==> config.mk <==
export PLATFORM = asap7
export DESIGN_NAME = inst_dispatch
export DESIGN_NICKNAME = d
export VERILOG_FILES = /design/src/rtl/inst_dispatch.sv
export SDC_FILE = /design/constraint.sdc
export NUM_CORES = 1
export LEC_CHECK = 0
export ABC_AREA = 1
export BUFFER_PORTS_ARGS = -buffer_cell BUFx2_ASAP7_75t_R
export CAP_MARGIN = 10
export CORE_ASPECT_RATIO = 1.2
export CORE_MARGIN = 1
export CORE_UTILIZATION = 52
export CORNER = TC
export DETAILED_ROUTE_END_ITERATION = 8
export PLACE_DENSITY = 0.83
export SYNTH_ARGS = -nofsm -noshare
export SYNTH_HDL_FRONTEND = slang
export SYNTH_SLANG_ARGS = --single-unit
==> constraint.sdc <==
# times in ps, capacitances in fF
create_clock -name clk -period 335 [get_ports clk]
set_input_delay 33.5 -clock clk [delete_from_list [all_inputs] [get_ports clk]]
set_output_delay 33.5 -clock clk [all_outputs]
set_load 1 [all_outputs]
==> src/rtl/inst_dispatch.sv <==
// Instruction dispatcher: decodes the FIFO head and waits for the target unit and its dependencies to be idle.
// It then issues a one-cycle configuration pulse with a registered payload and pops the FIFO.
//
// state  | meaning
// S_WAIT | head examined each cycle, issue once target and dependencies are idle
// S_GAP  | bubble after a pop so the FIFO advances and the target drops idle
// S_HALT | HALT consumed, parked until go
module inst_dispatch #(
   parameter int INST_LEN = 160,
   parameter int OP_LEN   = 4,
   parameter int N_LD     = 2,
   parameter int CNT_LEN  = 16,
   localparam int PAY_LEN = INST_LEN - OP_LEN - N_LD - 1
) (
   input  logic                clk,
   input  logic                rst_n,
   input  logic [INST_LEN-1:0] instruct,
   input  logic                inst_empty,
   output logic                inst_req,
   input  logic                cmp_idle,
   output logic                cmp_conf,
   input  logic [N_LD-1:0]     ld_idle,
   output logic [N_LD-1:0]     ld_conf,
   output logic [PAY_LEN-1:0]  payload,
   input  logic                go,
   output logic                halted,
   output logic                err_illegal,
   output logic [CNT_LEN-1:0]  inst_count
);

   localparam logic [OP_LEN-1:0] OP_CMP   = '0;
   localparam logic [OP_LEN-1:0] OP_FENCE = OP_LEN'((1 << OP_LEN) - 2);
   localparam logic [OP_LEN-1:0] OP_HALT  = OP_LEN'((1 << OP_LEN) - 1);

   typedef enum logic [1:0] {
      S_WAIT = 2'd0,
      S_GAP  = 2'd1,
      S_HALT = 2'd2
   } state_t;

   state_t state, state_nx;

   logic [OP_LEN-1:0]  op;
   logic [N_LD:0]      dep;
   logic [PAY_LEN-1:0] pay;
   logic [N_LD:0]      idle_vec;
   logic [N_LD-1:0]    ld_sel;
   logic               is_cmp, is_ld, deps_ok, tgt_idle;

   logic               cmp_conf_nx, inst_req_nx, halted_nx, err_nx, pay_ld;
   logic [N_LD-1:0]    ld_conf_nx;

   assign op       = instruct[OP_LEN-1:0];
   assign dep      = instruct[OP_LEN+N_LD:OP_LEN];
   assign pay      = instruct[INST_LEN-1:OP_LEN+N_LD+1];
   assign idle_vec = {cmp_idle, ld_idle};
   assign is_cmp   = (op == OP_CMP);
   assign is_ld    = (op != OP_CMP) && (op <= OP_LEN'(N_LD));
   // a set dep bit that names the target itself is already covered by tgt_idle
   assign deps_ok  = &(idle_vec | ~dep);
   assign tgt_idle = is_cmp ? cmp_idle : |(ld_sel & ld_idle);

   always_comb begin
      ld_sel = '0;
      for (int k = 0; k < N_LD; k++)
         ld_sel[k] = (op == OP_LEN'(k + 1));
   end

   always_ff @(posedge clk or negedge rst_n) begin
      if (!rst_n) state <= S_WAIT;
      else        state <= state_nx;
   end

   always_comb begin
      state_nx    = state;
      cmp_conf_nx = 1'b0;
      ld_conf_nx  = '0;
      inst_req_nx = 1'b0;
      pay_ld      = 1'b0;
      halted_nx   = halted;
      err_nx      = err_illegal;
      case (state)
         S_WAIT: begin
            if (!inst_empty) begin
               if (is_cmp || is_ld) begin
                  if (tgt_idle && deps_ok) begin
                     cmp_conf_nx = is_cmp;
                     ld_conf_nx  = ld_sel;
                     inst_req_nx = 1'b1;
                     pay_ld      = 1'b1;
                     state_nx    = S_GAP;
                  end
               end else if (op == OP_FENCE) begin
                  if (&idle_vec) begin
                     inst_req_nx = 1'b1;
                     state_nx    = S_GAP;
                  end
               end else if (op == OP_HALT) begin
                  inst_req_nx = 1'b1;
                  halted_nx   = 1'b1;
                  state_nx    = S_HALT;
               end else begin
                  inst_req_nx = 1'b1;
                  err_nx      = 1'b1;
                  state_nx    = S_GAP;
               end
            end
         end
         S_GAP: state_nx = S_WAIT;
         S_HALT: begin
            if (go) begin
               halted_nx = 1'b0;
               state_nx  = S_WAIT;
            end
         end
         default: state_nx = S_WAIT;
      endcase
   end

   always_ff @(posedge clk or negedge rst_n) begin
      if (!rst_n) begin
         cmp_conf    <= 1'b0;
         ld_conf     <= '0;
         inst_req    <= 1'b0;
         payload     <= '0;
         halted      <= 1'b0;
         err_illegal <= 1'b0;
         inst_count  <= '0;
      end else begin
         cmp_conf    <= cmp_conf_nx;
         ld_conf     <= ld_conf_nx;
         inst_req    <= inst_req_nx;
         halted      <= halted_nx;
         err_illegal <= err_nx;
         if (pay_ld)      payload    <= pay;
         if (inst_req_nx) inst_count <= inst_count + 1'b1;
      end
   end

endmodule

==> results.cfg, run 1 <==
[worst_setup_path]
r2r.worst_path.cells = 8
crit_type = flop to flop
cp_max_fo = 42
r2r-start = state[0]
required_ps = 400
start_kind = flop
r2r_end = payload[105]
cp.arrival_ps = 370
reg2reg_slack_ps = 30
worst_setup_path_end_kind = flop

[floorplan]
fp.dieW_um = 16.1
num_io_pins = 342
initial_core_util = 0.529
die_h_um = 19.0
num_rows = 62
dieArea_um2 = 306
core_um2 = 236

[yosys]
ys_types = 24
synthTopCellsByArea = DFFASRHQNx1 (54%), OAI21x1 (16%), NAND2x1 (13%)
yosys.area.top_type_share = 0.538
synth-seq-cells = 177
synth_area_um2 = 125
netlist_instances = 844
ys_seq_area_frac = 0.538
postSynthAreaPerCell_um2 = 0.148
yosysTopAreaCell = DFFASRHQNx1
yosys_warnings = 1

[place]
dpl.hpwl_um = 2200
globalplace.congestion = 0.578
port_buffers = 341

[min_path]
hold_depth = 5
hold_path_end = payload[134]
hold_path.class = input port to flop
holdCritStartpoint = instruct[141]

[power_and_ir_drop]
netSwitchingFraction = 0.353
ir_worst_vdd_mv = 8.52
seqPwrFrac = 0.456
p_leak_nw = 146
p_per_area_nw_per_um2 = 14800
pwr-share-clk = 0.186
power.internal_mw = 1.85
power_frac_comb = 0.358
switchingPower_mw = 1.01

[cts]
clock_path_buffers = 2
clock_latency_ps = 86
cts.clk_slew.worst_paths_ps = 19
numClockSinks = 177
cts_root_buffer = BUFx4
hold_buffers = 301
cts_buffers = 17
post-cts-setup-buffer-count = 0
cts_max_level = 4
cts_tree = done

[finish]
drive_gt1_frac = 0.461
final_common_cell = BUFx2
utilization = 0.824
final_nets = 1910
layout_common_cells = BUFx2 (716), NAND2x1 (187), INVx1 (181), DFFASRHQNx1 (177), TIEHIx1 (177)
diodes = 0
area_growth_pct = 55.8

[global_route]
grt_max_degree = 81
grt_pass1_wl_um = 5470
grt_pass1_vias = 10696
overflow = 0
grt_usage = 0.141

[routing]
ant_nets = 0
drt-total-wl_um = 3760
post-route-drc-count = 0
routed_via_density = 6.01
num_vias = 11303
first_iter_violations = 241
firstDrtPassIters = 4
wire_per_inst_um = 2.00

[sta]
setup_tns_ps = 0
finalCritPeriodShare = 0.911
grt_setup_unrepaired = no
final.min_clock_period_ps = 305
finalSetupViolCount = 0
slew_headroom = 0.533
fin_worst_skew_ps = 6.20
hold_slack_ps = 3.83
hold_viol_final = 0
worstMarginPinSlew_ps = 149
slew_viol_final = 0
fmax_mhz = 3280

[outcome]
outcome = finished clean

[job]
maxCapViolCount = 0
==> logic make-up after synthesis <==
kind of cell,share of synthesized area
simple gates,0.182
buf+inv,0.0895
other cells,0.000351
xor+xnor,0.0154
compound gates,0.174
flops,0.538
==> Yosys cell counts <==
cell type and n:
AND2x2 4, AND3x1 8, AO21x1 2, AO21x2 1, AOI211x1 2, AOI21x1 5, AOI22x1 1, BUFx2 34
BUFx3 3, BUFx6f 1, DFFASRHQNx1 177, INVx1 181, INVx2 5, INVx3 1, NAND2x1 187, NAND2x2 11
NAND3x1 8, NOR2x1 18, NOR2x2 2, NOR3x1 2, OAI21x1 175, OR3x1 3, TIEHIx1 1, XOR2x2 12
==> registers in the layout, indices dropped and copies added, names as in the netlist <==
signal,count
cmp_conf,1
err_illegal,1
halted,1
inst_count,16
inst_req,1
ld_conf,2
payload,153
state,2
==> how the worst max path moves through the flow <==
stage / depth (start not counted) / startpoint / slack (ps) / to
floorplan: 7 / state[1] / 38 / payload[0]
global placement: 10 / instruct[1] / 41 / payload[109]
detailed placement: 10 / instruct[1] / 35 / payload[40]
CTS: 8 / state[0] / 44 / payload[109]
global route: 7 / state[0] / 13 / payload[19]
finish: 8 / state[0] / 30 / payload[105]
==> stage by stage <==
step	worst slack, ps	std cells	total power [mW]	instance area (um2)
2_1_floorplan	37.6	1020	1.75	132
3_3_place_gp	40.6	1471	2.21	161
3_5_place_dp	34.6	1471	2.23	161
4_1_cts	44.1	1804	2.80	189
5_1_grt	12.6	1880	2.95	194
6_report	29.9	1880	2.87	194
==> power groups by stage <==
stage	Combinational [mW]	Sequential [mW]	Clock (mW)
after floorplan	0.478	1.28	0
after global placement	0.907	1.30	0
after detailed placement	0.922	1.30	0
after CTS	0.980	1.29	0.532
after global routing	1.08	1.32	0.553
final	1.03	1.31	0.532
==> layer usage <==
layer / share of wire / up-vias / wire length (um) / global-route usage
M7: 0 / - / 0 / 0
M2: 0.27 / 5933 / 1020 / 0.258
M4: 0.12 / 244 / 448 / 0.0512
M3: 0.55 / 978 / 2060 / 0.320
M1: - / 4148 / - / -
M5: 0.062 / 0 / 233 / 0.0548
M6: 0 / 0 / 0 / 0
==> worst max-delay path, stage by stage, from the launching register on <==
cell	delay (ps)
DFFASRHQNx1	73
AND3x1	34
INVx1	13
NOR3x1	31
BUFx6f	30
BUFx10	35
NAND2x1	18
BUFx2	25
OAI21x1	8
==> layout make-up <==
class                      count  area (um2)
clock buffer                  21        4.16
clock inverter                11        1.34
fill                         777        41.6
inverter                     187        8.28
multi-input combinational    441        46.4
sequential                   177        67.1
tap                          124        3.62
tie                          177        7.74
timing repair buffer         742        55.7
(Power assumes the default switching activity.)
==> inputs of run 2 (changes only) <==
ABC_AREA = default   (was 1)
CORE_UTILIZATION = 50   (was 52)
HOLD_SLACK_MARGIN = 2.0   (was default)
PLACE_DENSITY = 0.81   (was 0.83)
==> run 2 against run 1 <==
- the flow now finishes with violations (setup timing)
- global-route usage down 0.84 points
- register-to-register slack worse by 31 ps
- die area down 6.0%
- core utilization down 2.1 points
- cell count down 7.3%
- critical endpoint is now payload[33]
- largest power group unchanged
==> results.cfg, run 2 <==
[global_route]
grt_pass1_wl_um = 4900
grt_pass1_vias = 10010
grt_usage = 0.132
overflow = 0
grt_max_degree = 127

[sta]
slew_headroom = 0.0214
hold_viol_final = 0
grt_setup_unrepaired = no
slew_viol_final = 0
finalCritPeriodShare = 1.00
fmax_mhz = 2970
fin_worst_skew_ps = 5.13
hold_slack_ps = 6.10
finalSetupViolCount = 1
setup_ws_ps = -1.26
final.min_clock_period_ps = 336
worstMarginPinSlew_ps = 313

[finish]
final_nets = 1777
diodes = 0
design_area_um2 = 177
largestRegisters = payload x153, inst_count x16
fill_cells = 818
area_growth_pct = 58.3
layout_common_cells = BUFx2 (661), INVx1 (185), DFFASRHQNx1 (177), TIEHIx1 (177), AND2x2 (157)
regMostFlops = payload
drive_gt1_frac = 0.551
final_common_cell = BUFx2
largest_register_ffs = 153

[yosys]
yosys_warnings = 1
synth_flop_cell = DFFASRHQNx1
async_flop_share = 1.00
yosys.area.top_type_share = 0.600
netlist_instances = 770
ys_seq_area_frac = 0.600
yosysMostFrequentCell = INVx1
synth_area_um2 = 112
yosysTopAreaCell = DFFASRHQNx1
synthTopCellsByArea = DFFASRHQNx1 (60%), AND2x2 (12%), AO21x1 (12%)
postSynthAreaPerCell_um2 = 0.145
synth_top_cells_by_count = INVx1 (185), DFFASRHQNx1 (177), AND2x2 (157)
synth-seq-cells = 177
ys_types = 25

[worst_setup_path]
r2r_end = payload[33]
cp_cell_sequence = INVx1 > OR3x1 > OR3x2 > NOR2x2 > BUFx24 > AND2x2 > AO21x1
required_ps = 397
r2r.worst_path.cells = 7
worst_setup_path_end_kind = flop
reg2reg_slack_ps = -1
crit_type = flop to flop
start_kind = flop
cp.arrival_ps = 399
cp_max_fo = 103
r2r-start = state[1]
worst_path_max_delay_cell = DFFASRHQNx1
crit_path_max_incr_delay_ps = 61

[power_and_ir_drop]
p_per_area_nw_per_um2 = 11800
switchingPower_mw = 0.671
total_power_mw = 2.08
ir_worst_vdd_mv = 5.07
seqPwrFrac = 0.397
pwr-share-clk = 0.255
netSwitchingFraction = 0.322
power_frac_comb = 0.347
power.internal_mw = 1.41
p_leak_nw = 136

[cts]
cts_root_buffer = BUFx4
cts_max_level = 4
cts_buffers = 17
clock_path_buffers = 2
cts_tree = done
numClockSinks = 177
cts.clk_slew.worst_paths_ps = 18
clock_latency_ps = 85

[floorplan]
dieArea_um2 = 288
core_um2 = 220
fp.dieW_um = 15.7
num_io_pins = 342
die_h_um = 18.4
initial_core_util = 0.507
num_rows = 60

[routing]
first_iter_violations = 275
drt-total-wl_um = 3350
firstDrtPassIters = 6
post-route-drc-count = 0
wl_m2_um = 901
num_vias = 10541
routed-wl-m4_um = 485
wl_m3_um = 1710
routed_via_density = 6.05
wire_per_inst_um = 1.92
ant_nets = 0

[min_path]
holdCritStartpoint = instruct[117]
hold_path_end = payload[110]
hold_path.class = input port to flop
hold_depth = 4

[place]
port_buffers = 341
dpl.hpwl_um = 1960
placed_area_um2 = 147
globalplace.congestion = 0.573
pre_cts_slack_ps = 9.53

[outcome]
violations = setup timing
outcome = finished with violations

[job]
maxCapViolCount = 0
## run 2: cell types whose count changed after synthesis, moves of 13 or more
cell     delta
NOR2x1     -13
AO21x1    +150
AND2x2    +153
NAND2x1   -185
OAI21x1   -169
## run 2: stage by stage
stage          TNS [ps]   util  instances
2_1_floorplan         0      -        946
3_3_place_gp          0  0.667       1383
3_5_place_dp          0  0.667       1383
4_1_cts               0  0.788       1700
5_1_grt               0  0.803       1743
6_report          -1.26  0.803       1743
## run 2: how the worst max path moves through the flow
stage                       start        endpoint  slack [ps]  depth (start not counted)
floorplan           inst_count[1]  inst_count[15]           1                          6
global placement         state[0]   inst_count[6]          16                          6
detailed placement  inst_count[2]  inst_count[15]          10                          6
CTS                      state[0]  inst_count[10]           5                          6
global route             state[1]     payload[24]           3                          7
finish                   state[1]     payload[33]          -1                          7
## run 2: cell families after synthesis
group	Yosys count	synth area share
buffers and inverters	221	0.0963
AND/OR/NAND/NOR	192	0.152
flip-flops	177	0.600
AO/OA/AOI/OAI	168	0.135
XOR/XNOR	11	0.0160
other	1	0.000391
## run 2: what timing repair did
action,CTS,global route
setup buffers,0,7
gates resized for setup,0,2
hold buffers,285,36
endpoints found under the hold margin,337,21
setup endpoints to repair,0,102
## run 2: area by class of cell
cell class | count | area (um2) | area share
tap | 120 | 3.50 | 0.0198
clock buffer | 20 | 3.92 | 0.0222
multi-input combinational | 371 | 34.0 | 0.192
tie | 177 | 7.74 | 0.0437
clock inverter | 12 | 2.06 | 0.0116
sequential | 177 | 67.1 | 0.379
timing repair buffer | 681 | 50.6 | 0.286
inverter | 185 | 8.09 | 0.0457
## run 2: per-layer routing
layer / up-vias / global-route usage
M7: - / 0
M6: 0 / 0
M5: 2 / 0.0679
M4: 250 / 0.0620
M3: 1024 / 0.277
M2: 5456 / 0.245
M1: 3809 / -
## run 2: critical path: cells and delay by family (launching register included)
family | cells | cell delay (ps)
and+or+nand+nor | 4 | 147
buffers and inverters | 2 | 52
DFF | 1 | 61
AOI/OAI and AO/OA | 1 | 20
## run 2: power groups by stage
stage | Sequential [mW] | Combinational (mW) | Clock (mW)
3_5_place_dp | 0.838 | 0.634 | 0
5_1_grt | 0.835 | 0.754 | 0.552
3_3_place_gp | 0.834 | 0.629 | 0
6_report | 0.829 | 0.724 | 0.532
2_1_floorplan | 0.835 | 0.337 | 0
4_1_cts | 0.826 | 0.694 | 0.534
==> inputs of run 3 (changes only) <==
PLACE_DENSITY = 0.8   (was 0.81)
RECOVER_POWER = 25   (was default)
==> run 3 against run 2 <==
- the flow still finishes with violations (setup timing)
- maximum frequency is 1.3% lower
- via count is 1.7% lower
- clock skew is 0.89 ps higher
- worst hold slack better by 1.7 ps
- critical path depth stayed put
- cell count is 0.29% lower
- clock power is 2% lower
- clock-buffer cell count is 1 lower
- wire length is 0.57% lower
- largest cell class unchanged
- sequential share of layout area is 0.13 points higher
==> results.cfg, run 3 (synthesis results as in run 2) <==
[finish]
diodes = 0
area_growth_pct = 57.7
layout_common_cells = BUFx2 (665), INVx1 (185), DFFASRHQNx1 (177), TIEHIx1 (177), AND2x2 (157)
final_common_cell = BUFx2
finalNonFillerCells = 1738
fill_cells = 886
largest_register_ffs = 153
drive_gt1_frac = 0.549
design_area_um2 = 176
final_nets = 1773
regMostFlops = payload
largestRegisters = payload x153, inst_count x16

[outcome]
outcome = finished with violations
violations = setup timing

[floorplan]
fp.dieW_um = 15.7
initial_core_util = 0.507
num_rows = 60
dieArea_um2 = 288
core_um2 = 220
die_h_um = 18.4
num_io_pins = 342

[worst_setup_path]
r2r.worst_path.cells = 7
start_kind = flop
worst_setup_path_end_kind = flop
crit_type = flop to flop
cp_max_fo = 92
cp.arrival_ps = 417
required_ps = 411

[cts]
numClockSinks = 177
cts.clk_slew.worst_paths_ps = 18
cts_root_buffer = BUFx4
cts_max_level = 4
clock_latency_ps = 85
clock_path_buffers = 2
cts_tree = done
cts_buffers = 17

[sta]
final.min_clock_period_ps = 341
fin_worst_skew_ps = 6.02
slew_viol_final = 0
hold_viol_final = 0
setup_ws_ps = -5.70
slew_headroom = 0.332
finalCritPeriodShare = 1.02
finalSetupViolCount = 9
fmax_mhz = 2940
worstMarginPinSlew_ps = 214
setup_tns_ps = -12.8

[routing]
wl_m2_um = 935
firstDrtPassIters = 4
num_vias = 10360
first_iter_violations = 224
wire_per_inst_um = 1.91
drt-total-wl_um = 3330
routed_via_density = 5.96
ant_nets = 0
post-route-drc-count = 0
routed-wl-m4_um = 501
wl_m3_um = 1680

[power_and_ir_drop]
p_leak_nw = 134
p_per_area_nw_per_um2 = 11700
ir_worst_vdd_mv = 5.47

[place]
dpl.hpwl_um = 1960
globalplace.congestion = 0.572
port_buffers = 341
dp.cells = 1386
placed_area_um2 = 147

[job]
maxCapViolCount = 0

[global_route]
grt_usage = 0.130
grt_max_degree = 93
grt_pass1_wl_um = 4840
grt_pass1_vias = 9644
overflow = 0

[min_path]
hold_path.class = input port to flop
hold_depth = 4
## run 3: changes by cell type in the layout (fill, tap and decap cells not counted), sizes merged
cell	change
INV	-2
CKINVDC	+2
BUF	-5
## run 3: layer usage
layer | part of all wire | track usage
M2 | 0.28 | 0.261
M3 | 0.51 | 0.268
M4 | 0.15 | 0.0586
M5 | 0.062 | 0.0552
M6 | 0 | 0
M7 | 0 | 0
## run 3: critical path: stages, from the launching register on
cell and delay [ps]:
DFFASRHQNx1 60, INVx1 16, OR3x1 36, OR3x1 39, BUFx3 27, OR2x2 30
BUFx12f 28, AO21x1 48
## run 3: cell type report
type	instances	area (um2)	share of cell area
Sequential cell	177	67.1	0.380
Timing Repair Buffer	677	49.9	0.283
Multi-Input combinational cell	371	33.9	0.192
Inverter	185	8.09	0.0459
Tie cell	177	7.74	0.0439
Clock buffer	19	3.78	0.0214
Tap cell	120	3.50	0.0198
Clock inverter	12	2.38	0.0135
## run 3: worst paths after layout
| path | start | end | slack [ps] |
|---|---|---|---|
| setup / recovery | state[1] | payload[34] | -6 |
| hold / removal | instruct[65] | payload[58] | 8 |
| setup reg to reg | state[1] | payload[34] | -6 |
| hold reg to reg | err_illegal | err_illegal | 56 |
| max in group asynchronous | rst_n | payload[68] | 213 |
| min in group asynchronous | rst_n | payload[54] | 42 |
## run 3: report_power, final
part	switching, mW	internal, mW	leakage [nW]
Clock	0.264	0.258	7.40
Sequential	0.0634	0.765	29.0
Combinational	0.340	0.378	97.8
Total	0.668	1.40	134
## run 3: what timing repair did
action | in CTS | in global routing
hold buffers | 285 | 35
hold endpoints to repair | 208 | 21
setup endpoints to repair | 0 | 48
resized for setup | 0 | 1
setup buffers | 0 | 1
## run 3: per-stage QoR
step                      worst slack, ps  hold WS (ps)  utilization  power (mW)
after floorplan                     0.977          12.3            -        1.17
after global placement               15.0          54.8        0.667        1.46
after detailed placement             13.3          54.7        0.667        1.47
after CTS                            12.1         -15.6        0.789        2.04
after global routing                -17.1          2.08        0.800        2.13
final                               -5.70          7.76        0.800        2.07
